`src/rtl/super_i3_bch_outer_encoder_pkg.sv`:
```
//==============================================================================
// Module   : super_i3_bch_outer_encoder_pkg
// Function : Shared types and constants for the I.3 outer BCH(3860,3824) encoder.
// Revision : 1.0 - initial release
//==============================================================================
`default_nettype none

package super_i3_bch_outer_encoder_pkg;

    localparam int cM           = 12;
    localparam logic [12:0] cIRRPOL = 13'h1053;   // x^12 + x^6 + x^4 + x + 1
    localparam int cT           = 3;
    localparam int cN           = 3860;
    localparam int cK           = 3824;
    localparam int cPAR_W       = cN - cK;
    localparam int cINFO_WORDS  = 239;
    localparam int cFRAME_WORDS = cINFO_WORDS + 3;

    typedef logic [15:0]       dat_t;
    typedef logic [cPAR_W-1:0] rem_t;

    typedef enum logic [1:0] {
        IDLE   = 2'd0,
        DATA   = 2'd1,
        PARITY = 2'd2
    } state_t;

    function automatic logic [cM-1:0] gf_mul(input logic [cM-1:0] a, input logic [cM-1:0] b);
        logic [cM-1:0] r;
        r = '0;
        for (int i = cM - 1; i >= 0; i--) begin
            r = {r[cM-2:0], 1'b0} ^ (r[cM-1] ? cIRRPOL[cM-1:0] : '0);
            if (b[i]) r = r ^ a;
        end
        return r;
    endfunction

    // Generator = product of (x + beta) over the conjugates of alpha, alpha^3, alpha^5
    function automatic logic [cPAR_W:0] gen_poly();
        logic [cM-1:0]     c [0:cPAR_W];
        logic [cM-1:0]     beta;
        logic [cPAR_W:0]   g;
        for (int j = 0; j <= cPAR_W; j++) c[j] = '0;
        c[0] = 1;
        for (int s = 0; s < cT; s++) begin
            beta = 2;
            for (int e = 0; e < 2 * s; e++) beta = gf_mul(beta, 2);
            for (int k = 0; k < cM; k++) begin
                for (int j = cPAR_W; j > 0; j--) c[j] = c[j-1] ^ gf_mul(c[j], beta);
                c[0] = gf_mul(c[0], beta);
                beta = gf_mul(beta, beta);
            end
        end
        for (int j = 0; j <= cPAR_W; j++) g[j] = c[j][0];
        return g;
    endfunction

    localparam logic [cPAR_W:0] cGEN_POLY = gen_poly();

endpackage

`default_nettype wire

```
`src/rtl/super_i3_bch_outer_encoder_if.sv`:
```
//==============================================================================
// Module   : super_i3_bch_outer_encoder_if
// Function : Information-in / codeword-out stream bundle of the outer encoder.
// Revision : 1.0 - initial release
//==============================================================================
`default_nettype none

interface super_i3_bch_outer_encoder_if #(
    parameter int pENC_NUM = 8,
    parameter int pDAT_W   = 16
);
    logic                             isop;
    logic                             ival;
    logic                             ieop;
    logic [pENC_NUM-1:0][pDAT_W-1:0]  idat;
    logic                             ordy;
    logic                             oval;
    logic                             osop;
    logic                             oeop;
    logic [pENC_NUM-1:0][pDAT_W-1:0]  odat;
    logic                             oframe_err;

    modport master (
        output isop, ival, ieop, idat,
        input  ordy, oval, osop, oeop, odat, oframe_err
    );

    modport slave (
        input  isop, ival, ieop, idat,
        output ordy, oval, osop, oeop, odat, oframe_err
    );
endinterface

`default_nettype wire

```
`src/rtl/super_i3_bch_outer_enc_lfsr.sv`:
```
//==============================================================================
// Module   : super_i3_bch_outer_enc_lfsr
// Function : One lane's 16-bit-parallel BCH remainder update (MSB first in time).
// Revision : 1.0 - initial release
//==============================================================================
`default_nettype none

module super_i3_bch_outer_enc_lfsr
    import super_i3_bch_outer_encoder_pkg::*;
(
    input  rem_t irem,
    input  dat_t idat,
    output rem_t orem
);
    rem_t w_rem;
    logic w_fb;

    always_comb begin
        w_rem = irem;
        w_fb  = 1'b0;
        for (int b = 15; b >= 0; b--) begin
            w_fb  = w_rem[cPAR_W-1] ^ idat[b];
            w_rem = {w_rem[cPAR_W-2:0], 1'b0} ^ ({cPAR_W{w_fb}} & cGEN_POLY[cPAR_W-1:0]);
        end
    end

    assign orem = w_rem;
endmodule

`default_nettype wire

```
`src/rtl/super_i3_bch_outer_encoder.sv`:
```
//==============================================================================
// Module   : super_i3_bch_outer_encoder
// Function : pENC_NUM-lane systematic BCH(3860,3824) encoder, 239 in / 242 out words.
//            Optional frame-length check: SUPER_I3_BCH_OUTER_ENC_LEN_CHECK_EN.
// Revision : 1.0 - initial release
//==============================================================================
`default_nettype none

module super_i3_bch_outer_encoder
    import super_i3_bch_outer_encoder_pkg::*;
#(
    parameter int pENC_NUM = 8,
    parameter int pDAT_W   = 16
) (
    input  logic                        iclk,
    input  logic                        ireset,
    input  logic                        iclkena,
    super_i3_bch_outer_encoder_if.slave bus
);
    localparam logic [1:0] cPAR_LAST = 2'(cFRAME_WORDS - cINFO_WORDS - 1);

    state_t     r_state;
    state_t     w_state_nxt;
    logic [1:0] r_pcnt;
    logic       r_ordy;
    logic       r_oval;
    logic       r_osop;
    logic       r_oeop;
    logic       w_take;
    logic       w_in_par;
    logic       w_par_last;

    // In IDLE only a start-of-frame word is taken; anything else is dropped
    assign w_take     = bus.ival & r_ordy & (bus.isop | (r_state == DATA));
    assign w_in_par   = (r_state == PARITY);
    assign w_par_last = w_in_par & (r_pcnt == cPAR_LAST);

    always_ff @(posedge iclk or posedge ireset) begin
        if (ireset)       r_state <= IDLE;
        else if (iclkena) r_state <= w_state_nxt;
    end

    always_comb begin
        w_state_nxt = r_state;
        case (r_state)
            IDLE, DATA: if (w_take) w_state_nxt = bus.ieop ? PARITY : DATA;
            PARITY:     if (r_pcnt == cPAR_LAST) w_state_nxt = IDLE;
            default:    w_state_nxt = IDLE;
        endcase
    end

    always_ff @(posedge iclk or posedge ireset) begin
        if (ireset) begin
            r_pcnt <= '0;
            r_ordy <= 1'b1;
            r_oval <= 1'b0;
            r_osop <= 1'b0;
            r_oeop <= 1'b0;
        end else if (iclkena) begin
            r_pcnt <= w_in_par ? r_pcnt + 2'd1 : 2'd0;
            r_ordy <= (w_state_nxt != PARITY);
            r_oval <= w_take | w_in_par;
            r_osop <= w_take & bus.isop;
            r_oeop <= w_par_last;
        end
    end

    assign bus.ordy = r_ordy;
    assign bus.oval = r_oval;
    assign bus.osop = r_osop;
    assign bus.oeop = r_oeop;

    for (genvar i = 0; i < pENC_NUM; i++) begin : g_lane
        rem_t              r_rem;
        rem_t              w_base;
        rem_t              w_step;
        logic [pDAT_W-1:0] r_odat;
        logic [pDAT_W-1:0] w_odat_nxt;

        assign w_base = bus.isop ? '0 : r_rem;

        super_i3_bch_outer_enc_lfsr u_lfsr (
            .irem (w_base),
            .idat (bus.idat[i]),
            .orem (w_step)
        );

        always_comb begin
            w_odat_nxt = '0;
            if (w_in_par) begin
                case (r_pcnt)
                    2'd0:    w_odat_nxt = r_rem[35:20];
                    2'd1:    w_odat_nxt = r_rem[19:4];
                    default: w_odat_nxt = {12'h000, r_rem[3:0]};
                endcase
            end else if (w_take) begin
                w_odat_nxt = bus.idat[i];
            end
        end

        always_ff @(posedge iclk or posedge ireset) begin
            if (ireset) begin
                r_rem  <= '0;
                r_odat <= '0;
            end else if (iclkena) begin
                if (w_take) r_rem <= w_step;
                r_odat <= w_odat_nxt;
            end
        end

        assign bus.odat[i] = r_odat;
    end

`ifdef SUPER_I3_BCH_OUTER_ENC_LEN_CHECK_EN
    localparam logic [7:0] cLAST_IDX = 8'(cINFO_WORDS - 1);

    logic [7:0] r_wcnt;
    logic [7:0] w_idx;
    logic       r_len_bad;
    logic       r_oerr;

    // Saturating index of the word being taken, so long frames never alias to a good length
    always_comb begin
        w_idx = 8'd0;
        if (!bus.isop) w_idx = (r_wcnt == 8'hFF) ? 8'hFF : r_wcnt + 8'd1;
    end

    always_ff @(posedge iclk or posedge ireset) begin
        if (ireset) begin
            r_wcnt    <= '0;
            r_len_bad <= 1'b0;
            r_oerr    <= 1'b0;
        end else if (iclkena) begin
            if (w_take)            r_wcnt    <= w_idx;
            if (w_take & bus.ieop) r_len_bad <= (w_idx != cLAST_IDX);
            r_oerr <= (w_take & bus.isop & (r_state == DATA)) | (w_par_last & r_len_bad);
        end
    end

    assign bus.oframe_err = r_oerr;
`else
    assign bus.oframe_err = 1'b0;
`endif

endmodule

`default_nettype wire

```
`src/flat_wrapper.sv`:
```
// flat-port wrapper written by rule: the top's interface ports become plain ports
module super_i3_bch_outer_encoder_flat import super_i3_bch_outer_encoder_pkg::*;
#(
    parameter int pENC_NUM = 8,
    parameter int pDAT_W   = 16
)
  (iclk, ireset, iclkena, bus_isop, bus_ival, bus_ieop, bus_idat, bus_ordy, bus_oval, bus_osop, bus_oeop, bus_odat, bus_oframe_err);
  super_i3_bch_outer_encoder_if #(.pENC_NUM(pENC_NUM), .pDAT_W(pDAT_W)) bus_i ();
  input  logic iclk;
  input  logic ireset;
  input  logic iclkena;
  input wire logic [$bits(bus_i.isop)-1:0] bus_isop;
  input wire logic [$bits(bus_i.ival)-1:0] bus_ival;
  input wire logic [$bits(bus_i.ieop)-1:0] bus_ieop;
  input wire logic [$bits(bus_i.idat)-1:0] bus_idat;
  output wire logic [$bits(bus_i.ordy)-1:0] bus_ordy;
  output wire logic [$bits(bus_i.oval)-1:0] bus_oval;
  output wire logic [$bits(bus_i.osop)-1:0] bus_osop;
  output wire logic [$bits(bus_i.oeop)-1:0] bus_oeop;
  output wire logic [$bits(bus_i.odat)-1:0] bus_odat;
  output wire logic [$bits(bus_i.oframe_err)-1:0] bus_oframe_err;
  assign bus_i.isop = bus_isop;
  assign bus_i.ival = bus_ival;
  assign bus_i.ieop = bus_ieop;
  assign bus_i.idat = bus_idat;
  assign bus_ordy = bus_i.ordy;
  assign bus_oval = bus_i.oval;
  assign bus_osop = bus_i.osop;
  assign bus_oeop = bus_i.oeop;
  assign bus_odat = bus_i.odat;
  assign bus_oframe_err = bus_i.oframe_err;
  super_i3_bch_outer_encoder #(.pENC_NUM(pENC_NUM), .pDAT_W(pDAT_W)) u_core (.iclk(iclk), .ireset(ireset), .iclkena(iclkena), .bus(bus_i));
endmodule
```
`config.mk`:
```
export PLATFORM = ihp-sg13g2
export DESIGN_NAME = super_i3_bch_outer_encoder_flat
export DESIGN_NICKNAME = d
export VERILOG_FILES = /design/src/rtl/super_i3_bch_outer_encoder_pkg.sv /design/src/rtl/super_i3_bch_outer_encoder_if.sv /design/src/rtl/super_i3_bch_outer_enc_lfsr.sv /design/src/rtl/super_i3_bch_outer_encoder.sv /design/src/flat_wrapper.sv
export SDC_FILE = /design/constraint.sdc
export NUM_CORES = 2
export LEC_CHECK = 0
export ABC_AREA = 1
export ABC_CLOCK_PERIOD_IN_PS = 8100
export BUFFER_PORTS_ARGS = -buffer_cell sg13g2_buf_2
export CORE_ASPECT_RATIO = 1.25
export CORE_MARGIN = 30
export CORE_UTILIZATION = 55
export DETAILED_ROUTE_END_ITERATION = 10
export PLACE_DENSITY = 0.81
export SLEW_MARGIN = 20
export SYNTH_ARGS = -nofsm -noshare
export SYNTH_HDL_FRONTEND = slang
export SYNTH_SLANG_ARGS = --single-unit
```
`constraint.sdc`:
```
create_clock -name iclk -period 8.1 [get_ports iclk]
set_input_delay 0.405 -clock iclk [delete_from_list [all_inputs] [get_ports iclk]]
set_output_delay 0.405 -clock iclk [all_outputs]
set_load 0.01 [all_outputs]
```
# After elaboration in Yosys (flattened, before gate mapping)

Index checks and enable logic that the tools add are counted.

Bitwise gates (word level): 262
Reductions and logical operators: 4
Muxes and demuxes: 37
Eq/ne operators: 5
$add $sub $neg: 1

Operators with widths:

| operator            | count |
|---|---|
| $xor 36x35->36      | 128 |
| $mux 36             | 8 |
| $mux 16             | 16 |
| $pmux 16 s2         | 8 |
| $xor 1x1->1         | 128 |
| $mux 2              | 4 |
| $and 1x1->1         | 4 |
| $eq 2x1->1 const B  | 2 |
| $eq 2x2->1 const B  | 2 |
| $logic_not 2->1     | 2 |
| $pmux 2 s2          | 1 |
| $add 2x1->2 const B | 1 |
| $ne 2x2->1 const B  | 1 |
| $or 1x1->1          | 2 |
| $reduce_and 2->1    | 1 |
| $reduce_or 2->1     | 1 |

Logic and storage cells: 331
Output and inout bits: 133
Input bits: 134
Register bits: 424

# Depth between registers and ports, before layout

Depth in word-level cells: 33
Depth in mapped cells: 29
Gate-level depth less buffers: 23

# By module

From an unflattened synthesis, not the netlist that was laid out.

Cell total of the unflattened synthesis: 5275
Area total of the unflattened synthesis: 67793.0 µm²

Modules (own cells, without submodules):

| module                      | area each (µm²) | sequential area each (µm²) | instances | cells each |
|---|---|---|---|---|
| super_i3_bch_outer_encoder  | 40127.0         | 20771.3                    | 1         | 2795 |
| super_i3_bch_outer_enc_lfsr | 3458.2          | 0.0                        | 8         | 310 |

# Least setup slack after synthesis

OpenSTA, ideal clock, no wires.

Kind: input -> register
From: input bus_isop
To: register u_core.g_lane[4].r_rem[18]
Library setup time: 0.120 ns
Arrival: 2.633 ns
Path slack: 5.347 ns
Required time: 7.980 ns
Stages on the path: 23
Buffers on the path: 10
Path through: buf_8 > inv_8 > buf_16 > buf_16 > buf_4 > nand2_1 > xor2_1 > buf_1 > xnor2_1 > xnor2_1 > buf_2 > xor2_1 > buf_1 > xnor2_1 > buf_2 > xnor2_1 > buf_2 > xor2_1 > buf_2 > xnor2_1 > nand2b_1 > nand3_1 > nand2_1

Cells in the longest elaborated chain, start to end: 25
Elaborated cells between the ends (all ways): 36
Those cells by class: mux: 1; bitwise: 34; reduce/logical: 1

Ends and longest elaborated chain:

| element                                       | RTL line                                                             | source |
|---|---|---|
| start, declared                               | flat_wrapper.sv:12                                                   | `input wire logic [$bits(bus_i.isop)-1:0] bus_isop;` |
| $mux 36                                       | super_i3_bch_outer_encoder.sv:80                                     | `assign w_base = bus.isop ? '0 : r_rem;` |
| $xor 1x1->1 or $xor 36x35->36 (tied branches) | super_i3_bch_outer_enc_lfsr.sv:22, super_i3_bch_outer_enc_lfsr.sv:23 |  |
| $xor 36x35->36 or $xor 1x1->1 (tied branches) | super_i3_bch_outer_enc_lfsr.sv:23, super_i3_bch_outer_enc_lfsr.sv:22 |  |
| $xor 36x35->36                                | super_i3_bch_outer_enc_lfsr.sv:23                                    | `w_rem = {w_rem[cPAR_W-2:0], 1'b0} ^ ({cPAR_W{w_fb}} & cGEN_POLY[cPAR_W-1:0]);` |
| $xor 1x1->1 or $xor 36x35->36 (tied branches) | super_i3_bch_outer_enc_lfsr.sv:22, super_i3_bch_outer_enc_lfsr.sv:23 |  |
| $xor 36x35->36 or $xor 1x1->1 (tied branches) | super_i3_bch_outer_enc_lfsr.sv:23, super_i3_bch_outer_enc_lfsr.sv:22 |  |
| $xor 36x35->36                                | super_i3_bch_outer_enc_lfsr.sv:23                                    |  |
| $xor 1x1->1 or $xor 36x35->36 (tied branches) | super_i3_bch_outer_enc_lfsr.sv:22, super_i3_bch_outer_enc_lfsr.sv:23 |  |
| [9 not listed]                                | -                                                                    |  |
| $xor 36x35->36 or $xor 1x1->1 (tied branches) | super_i3_bch_outer_enc_lfsr.sv:23, super_i3_bch_outer_enc_lfsr.sv:22 |  |
| $xor 36x35->36                                | super_i3_bch_outer_enc_lfsr.sv:23                                    |  |
| $xor 1x1->1 or $xor 36x35->36 (tied branches) | super_i3_bch_outer_enc_lfsr.sv:22, super_i3_bch_outer_enc_lfsr.sv:23 |  |
| $xor 36x35->36 or $xor 1x1->1 (tied branches) | super_i3_bch_outer_enc_lfsr.sv:23, super_i3_bch_outer_enc_lfsr.sv:22 |  |
| $xor 36x35->36                                | super_i3_bch_outer_enc_lfsr.sv:23                                    |  |
| $xor 1x1->1 or $xor 36x35->36 (tied branches) | super_i3_bch_outer_enc_lfsr.sv:22, super_i3_bch_outer_enc_lfsr.sv:23 |  |
| $xor 36x35->36 or $xor 1x1->1 (tied branches) | super_i3_bch_outer_enc_lfsr.sv:23, super_i3_bch_outer_enc_lfsr.sv:22 |  |
| $xor 36x35->36                                | super_i3_bch_outer_enc_lfsr.sv:23                                    |  |
| end signal, assigned                          | super_i3_bch_outer_encoder.sv:106                                    | `if (w_take) r_rem <= w_step;` |
| end, declared                                 | super_i3_bch_outer_encoder.sv:74                                     | `rem_t r_rem;` |

Parallel ways exist; a longest one is shown, timed or not.
A chain may end at the register's enable or synchronous reset.

# Worst setup path in the final report

From: input bus_isop
To: register u_core.g_lane[6].r_rem[15]

Cells in the longest elaborated chain, start to end: 25
Elaborated cells between the ends (all ways): 35
Those cells by class: mux: 1; bitwise: 33; reduce/logical: 1

Ends and longest elaborated chain:

| element                     | RTL line                          | source |
|---|---|---|
| $mux 36                     | super_i3_bch_outer_encoder.sv:80  |  |
| $xor 1x1->1                 | super_i3_bch_outer_enc_lfsr.sv:22 | `w_fb = w_rem[cPAR_W-1] ^ idat[b];` |
| $xor 36x35->36 (2 in a row) | super_i3_bch_outer_enc_lfsr.sv:23 |  |
| $xor 1x1->1                 | super_i3_bch_outer_enc_lfsr.sv:22 |  |
| $xor 36x35->36 (2 in a row) | super_i3_bch_outer_enc_lfsr.sv:23 |  |
| $xor 1x1->1                 | super_i3_bch_outer_enc_lfsr.sv:22 |  |
| $xor 36x35->36 (2 in a row) | super_i3_bch_outer_enc_lfsr.sv:23 |  |
| $xor 1x1->1                 | super_i3_bch_outer_enc_lfsr.sv:22 |  |
| $xor 36x35->36 (2 in a row) | super_i3_bch_outer_enc_lfsr.sv:23 |  |
| $xor 1x1->1                 | super_i3_bch_outer_enc_lfsr.sv:22 |  |
| $xor 36x35->36 (2 in a row) | super_i3_bch_outer_enc_lfsr.sv:23 |  |
| $xor 1x1->1                 | super_i3_bch_outer_enc_lfsr.sv:22 |  |
| $xor 36x35->36 (2 in a row) | super_i3_bch_outer_enc_lfsr.sv:23 |  |
| $xor 1x1->1                 | super_i3_bch_outer_enc_lfsr.sv:22 |  |
| $xor 36x35->36 (2 in a row) | super_i3_bch_outer_enc_lfsr.sv:23 |  |
| $xor 1x1->1                 | super_i3_bch_outer_enc_lfsr.sv:22 |  |
| $xor 36x35->36 (2 in a row) | super_i3_bch_outer_enc_lfsr.sv:23 |  |
| end signal, assigned        | super_i3_bch_outer_encoder.sv:106 |  |
| end, declared               | super_i3_bch_outer_encoder.sv:74  |  |

Parallel ways exist; a longest one is shown, timed or not.

==> metrics.log <==
[metrics] Post-Syn Area: 57500 um^2
[metrics] final setup TNS: 0 ns
[metrics] Finish-stage setup viols: 0
[metrics] effective utilization at floorplan: a little under three fifths
[metrics] number of instances resized during post-cts repair: 0
[metrics] Remaining DRCs: 0
[metrics] Clock Path Buffers: 3
[metrics] IO Pins: between 200 and 300
[metrics] Syn-to-layout area delta: 8.28%
[metrics] clock transition time at the flip-flop clock pins of the worst setup and hold paths: 0.03 ns
[metrics] reg-to-reg startpoint: u_core.g_lane[4].r_rem[34]
[metrics] floorplan core area: 104000 um^2
[metrics] Critical Path Start: bus_isop
[metrics] CTS buffer count: 62
[metrics] floorplan die width: 349 um
[metrics] fillers: 5428
[metrics] Final Wtd Congestion: 0.583
[metrics] Yosys cell types: 30
[metrics] normalized max-slew margin: 74.4%
[metrics] CP top delay family: XOR/XNOR gates
[metrics] number of violations of the max-capacitance limit: 0
[metrics] clock latency at the later pin of the worst-skew pair: 0.30 ns
[metrics] Synth warnings: 1
[metrics] initial antenna violation count: 0
[metrics] CP startpoint kind: input port
[metrics] leading cell types in the layout, fill and taps excluded: sg13g2_xnor2_1, sg13g2_nand2_1, sg13g2_dfrbpq_1
[metrics] number of H-tree levels: 3
[metrics] pins over their fanout limit: 0
[metrics] result of the run: finished clean
[metrics] kind of critical path: in -> reg
[metrics] n_diodes: 0
[metrics] Via density: 6.45
[metrics] crit path time final: 4.73 ns
[metrics] Total Nets Final: 4325
[metrics] Worst Hold Launch: u_core.g_lane[7].r_odat[2]
[metrics] Clock Skew: 0.00841 ns
[metrics] crit path max-delay cell type: sg13g2_xor2_1
[metrics] first-pass iteration count of the detailed router: 5
[metrics] critical path required time: 8.26 ns
[metrics] Routed wire per std cell: 32.3 um
[metrics] Die Height: 422 um
[metrics] wire length of the first global-routing pass: roughly 200000 um
[metrics] Clk Tree Root Cell: sg13g2_buf_16
[metrics] dominant cell type by count on the critical path: sg13g2_xnor2_1
[metrics] Post-CTS Hold Fix Bufs: 0
[metrics] Port-buffer cells: approximately 270
[metrics] via count of the first global-routing pass: 26800
[metrics] drt initial violations: 1981
[metrics] Hold Vio Cnt, Final: 0
[metrics] DRT Wirelength: 135000 um
[metrics] Final period util: about 58%
[metrics] total gr overflow: 0
[metrics] syn nets: 3997
[metrics] endpoint class of the critical path: flip-flop
[metrics] overall fraction of global-route tracks in use: 11.7%
[metrics] largest fanout of any net on the critical path: 8
[metrics] register bit count reported by yosys: 424
[metrics] portion of the post-synthesis area used by sequential elements: 36.1%
[metrics] Detail Route Antenna Nets: 0
[metrics] critical path arrival: 4.89 ns
[metrics] timing-limited maximum frequency: 211 MHz
[metrics] number of vias in the routed layout: approximately 27000
[metrics] setup repair after global routing missed its margin: false
[metrics] count of final max-slew check failures: 0
[metrics] synthesized netlist cell count: a little under 4000
[metrics] slowest stage delay, CP: approximately 0.49 ns
[metrics] fraction of final layout cells with drive strength greater than 1: approximately 8.3%
[metrics] cells traversed along the worst timing path: buf_2 > inv_8 > buf_1 > buf_1 > buf_1 > buf_1 > buf_1 > buf_1 > nand2_1 > xor2_1 > xnor2_1 > xnor2_1 > xnor2_1 > xnor2_1 > xnor2_1 > xnor2_1 > xnor2_1 > a21oi_1
[metrics] Total Die Area: between 100000 and 150000 um^2
[metrics] Mapped Avg Cell Area: 14.9 um^2
[metrics] Critical path buffers and inverters: 8
[metrics] number of setup buffers added after CTS: 0
[metrics] slew at the pin closest to its max-slew limit: 0.642 ns
[metrics] TritonCTS clock tree: built
[metrics] largest net degree at the start of global routing: 9
[metrics] Worst Hold Class: reg -> reg
[metrics] clock net sink count: approximately 420
[metrics] total number of placement rows: 95
[metrics] HPWL Detailed: 109000 um
[metrics] top_reg_cell synth: sg13g2_dfrbpq_1
[metrics] num tapcells: 0
[metrics] commonest non-fill, non-tap cell in the layout: sg13g2_xnor2_1
==> layer usage <==
layer	wire (um)	GRT usage, %	share of wire [%]
Metal2	65100	28.3	48
Metal3	62000	19.0	46
Metal4	8200	0.433	6.1
Metal5	74	0	0.055
==> Yosys cell counts, types with 10 or more instances <==
library cell,count,area (um^2)
sg13g2_nand2b_1,46,417
sg13g2_a22oi_1,95,1030
sg13g2_a221oi_1,36,523
sg13g2_nor2_1,297,2160
sg13g2_a21oi_1,317,2880
sg13g2_buf_2,68,617
sg13g2_dfrbpq_1,424,20800
sg13g2_inv_1,136,740
sg13g2_nand3_1,118,1070
sg13g2_buf_4,22,319
sg13g2_nand2_2,14,152
sg13g2_xnor2_1,946,13700
sg13g2_nand2_1,600,4350
sg13g2_xor2_1,320,4640
sg13g2_buf_1,213,1550
sg13g2_a21o_1,64,813
sg13g2_o21ai_1,93,844
sg13g2_nand4_1,10,109
==> worst paths after layout <==
| check | endpoint | slack [ns] | depth (start not counted) |
|---|---|---|---|
| worst max-delay path | u_core.g_lane[6].r_rem[15] | 3.37 | 18 |
| min in group asynchronous | u_core.g_lane[1].r_odat[9] | 0.43 | 2 |
| worst max register to register | u_core.g_lane[4].r_rem[23] | 3.92 | 12 |
| max in group asynchronous | u_core.r_state[0] | 5.69 | 10 |
| worst min register to register | u_core.g_lane[7].r_odat[2] | 0.29 | 2 |
| worst min-delay path | u_core.g_lane[7].r_odat[2] | 0.29 | 2 |
==> worst register-to-register path, delay by kind of cell (launching register included) <==
kind / cells / stage delay [ns]
xor+xnor: 8 / 3.54
simple gates: 4 / 0.31
flops: 1 / 0.21
==> logic make-up after synthesis <==
| kind of cell | synth area share (%) |
|---|---|
| multiplexers | 0.221 |
| AND/OR/NAND/NOR | 14.8 |
| XOR/XNOR | 32.0 |
| buffers and inverters | 6.32 |
| AO/OA/AOI/OAI | 10.6 |
| other | 0.0126 |
| flip-flops | 36.1 |
==> layout make-up <==
class | instances | area, um^2 | share of cell area (%)
multi-input cells | 2985 | 33100 | 53.1
flip-flops and latches | 424 | 20800 | 33.4
repair buffers | 580 | 4690 | 7.53
clock buffers | 65 | 2950 | 4.73
inverters | 137 | 758 | 1.22
tie cells | 1 | 7.26 | 0.0117
==> registers in the layout (all words and copies together) (netlist names) <==
register              flops
u_core.r_pcnt             2
u_core.g_lane.r_rem     288
u_core.r_state            2
u_core.bus.oval           1
u_core.bus.osop           1
u_core.g_lane.r_odat    128
u_core.bus.oeop           1
u_core.bus.ordy           1
==> per-stage QoR <==
stage / setup slack (ns) / area [um^2] / hold slack, ns / util, % / instances
after floorplan: 0.358 / 57500 / 0.278 / - / 3863
after global placement: 3.41 / 59300 / 0.278 / 57.2 / 4127
after detailed placement: 3.19 / 59300 / 0.281 / 57.2 / 4127
after CTS: 3.54 / 62300 / 0.289 / 60.0 / 4192
after global routing: 3.10 / 62300 / 0.289 / 60.0 / 4192
final: 3.37 / 62300 / 0.287 / 60.0 / 4192
Power is not shown: default switching activity piles up to over one toggle a cycle in this logic, so the estimate is an artifact.
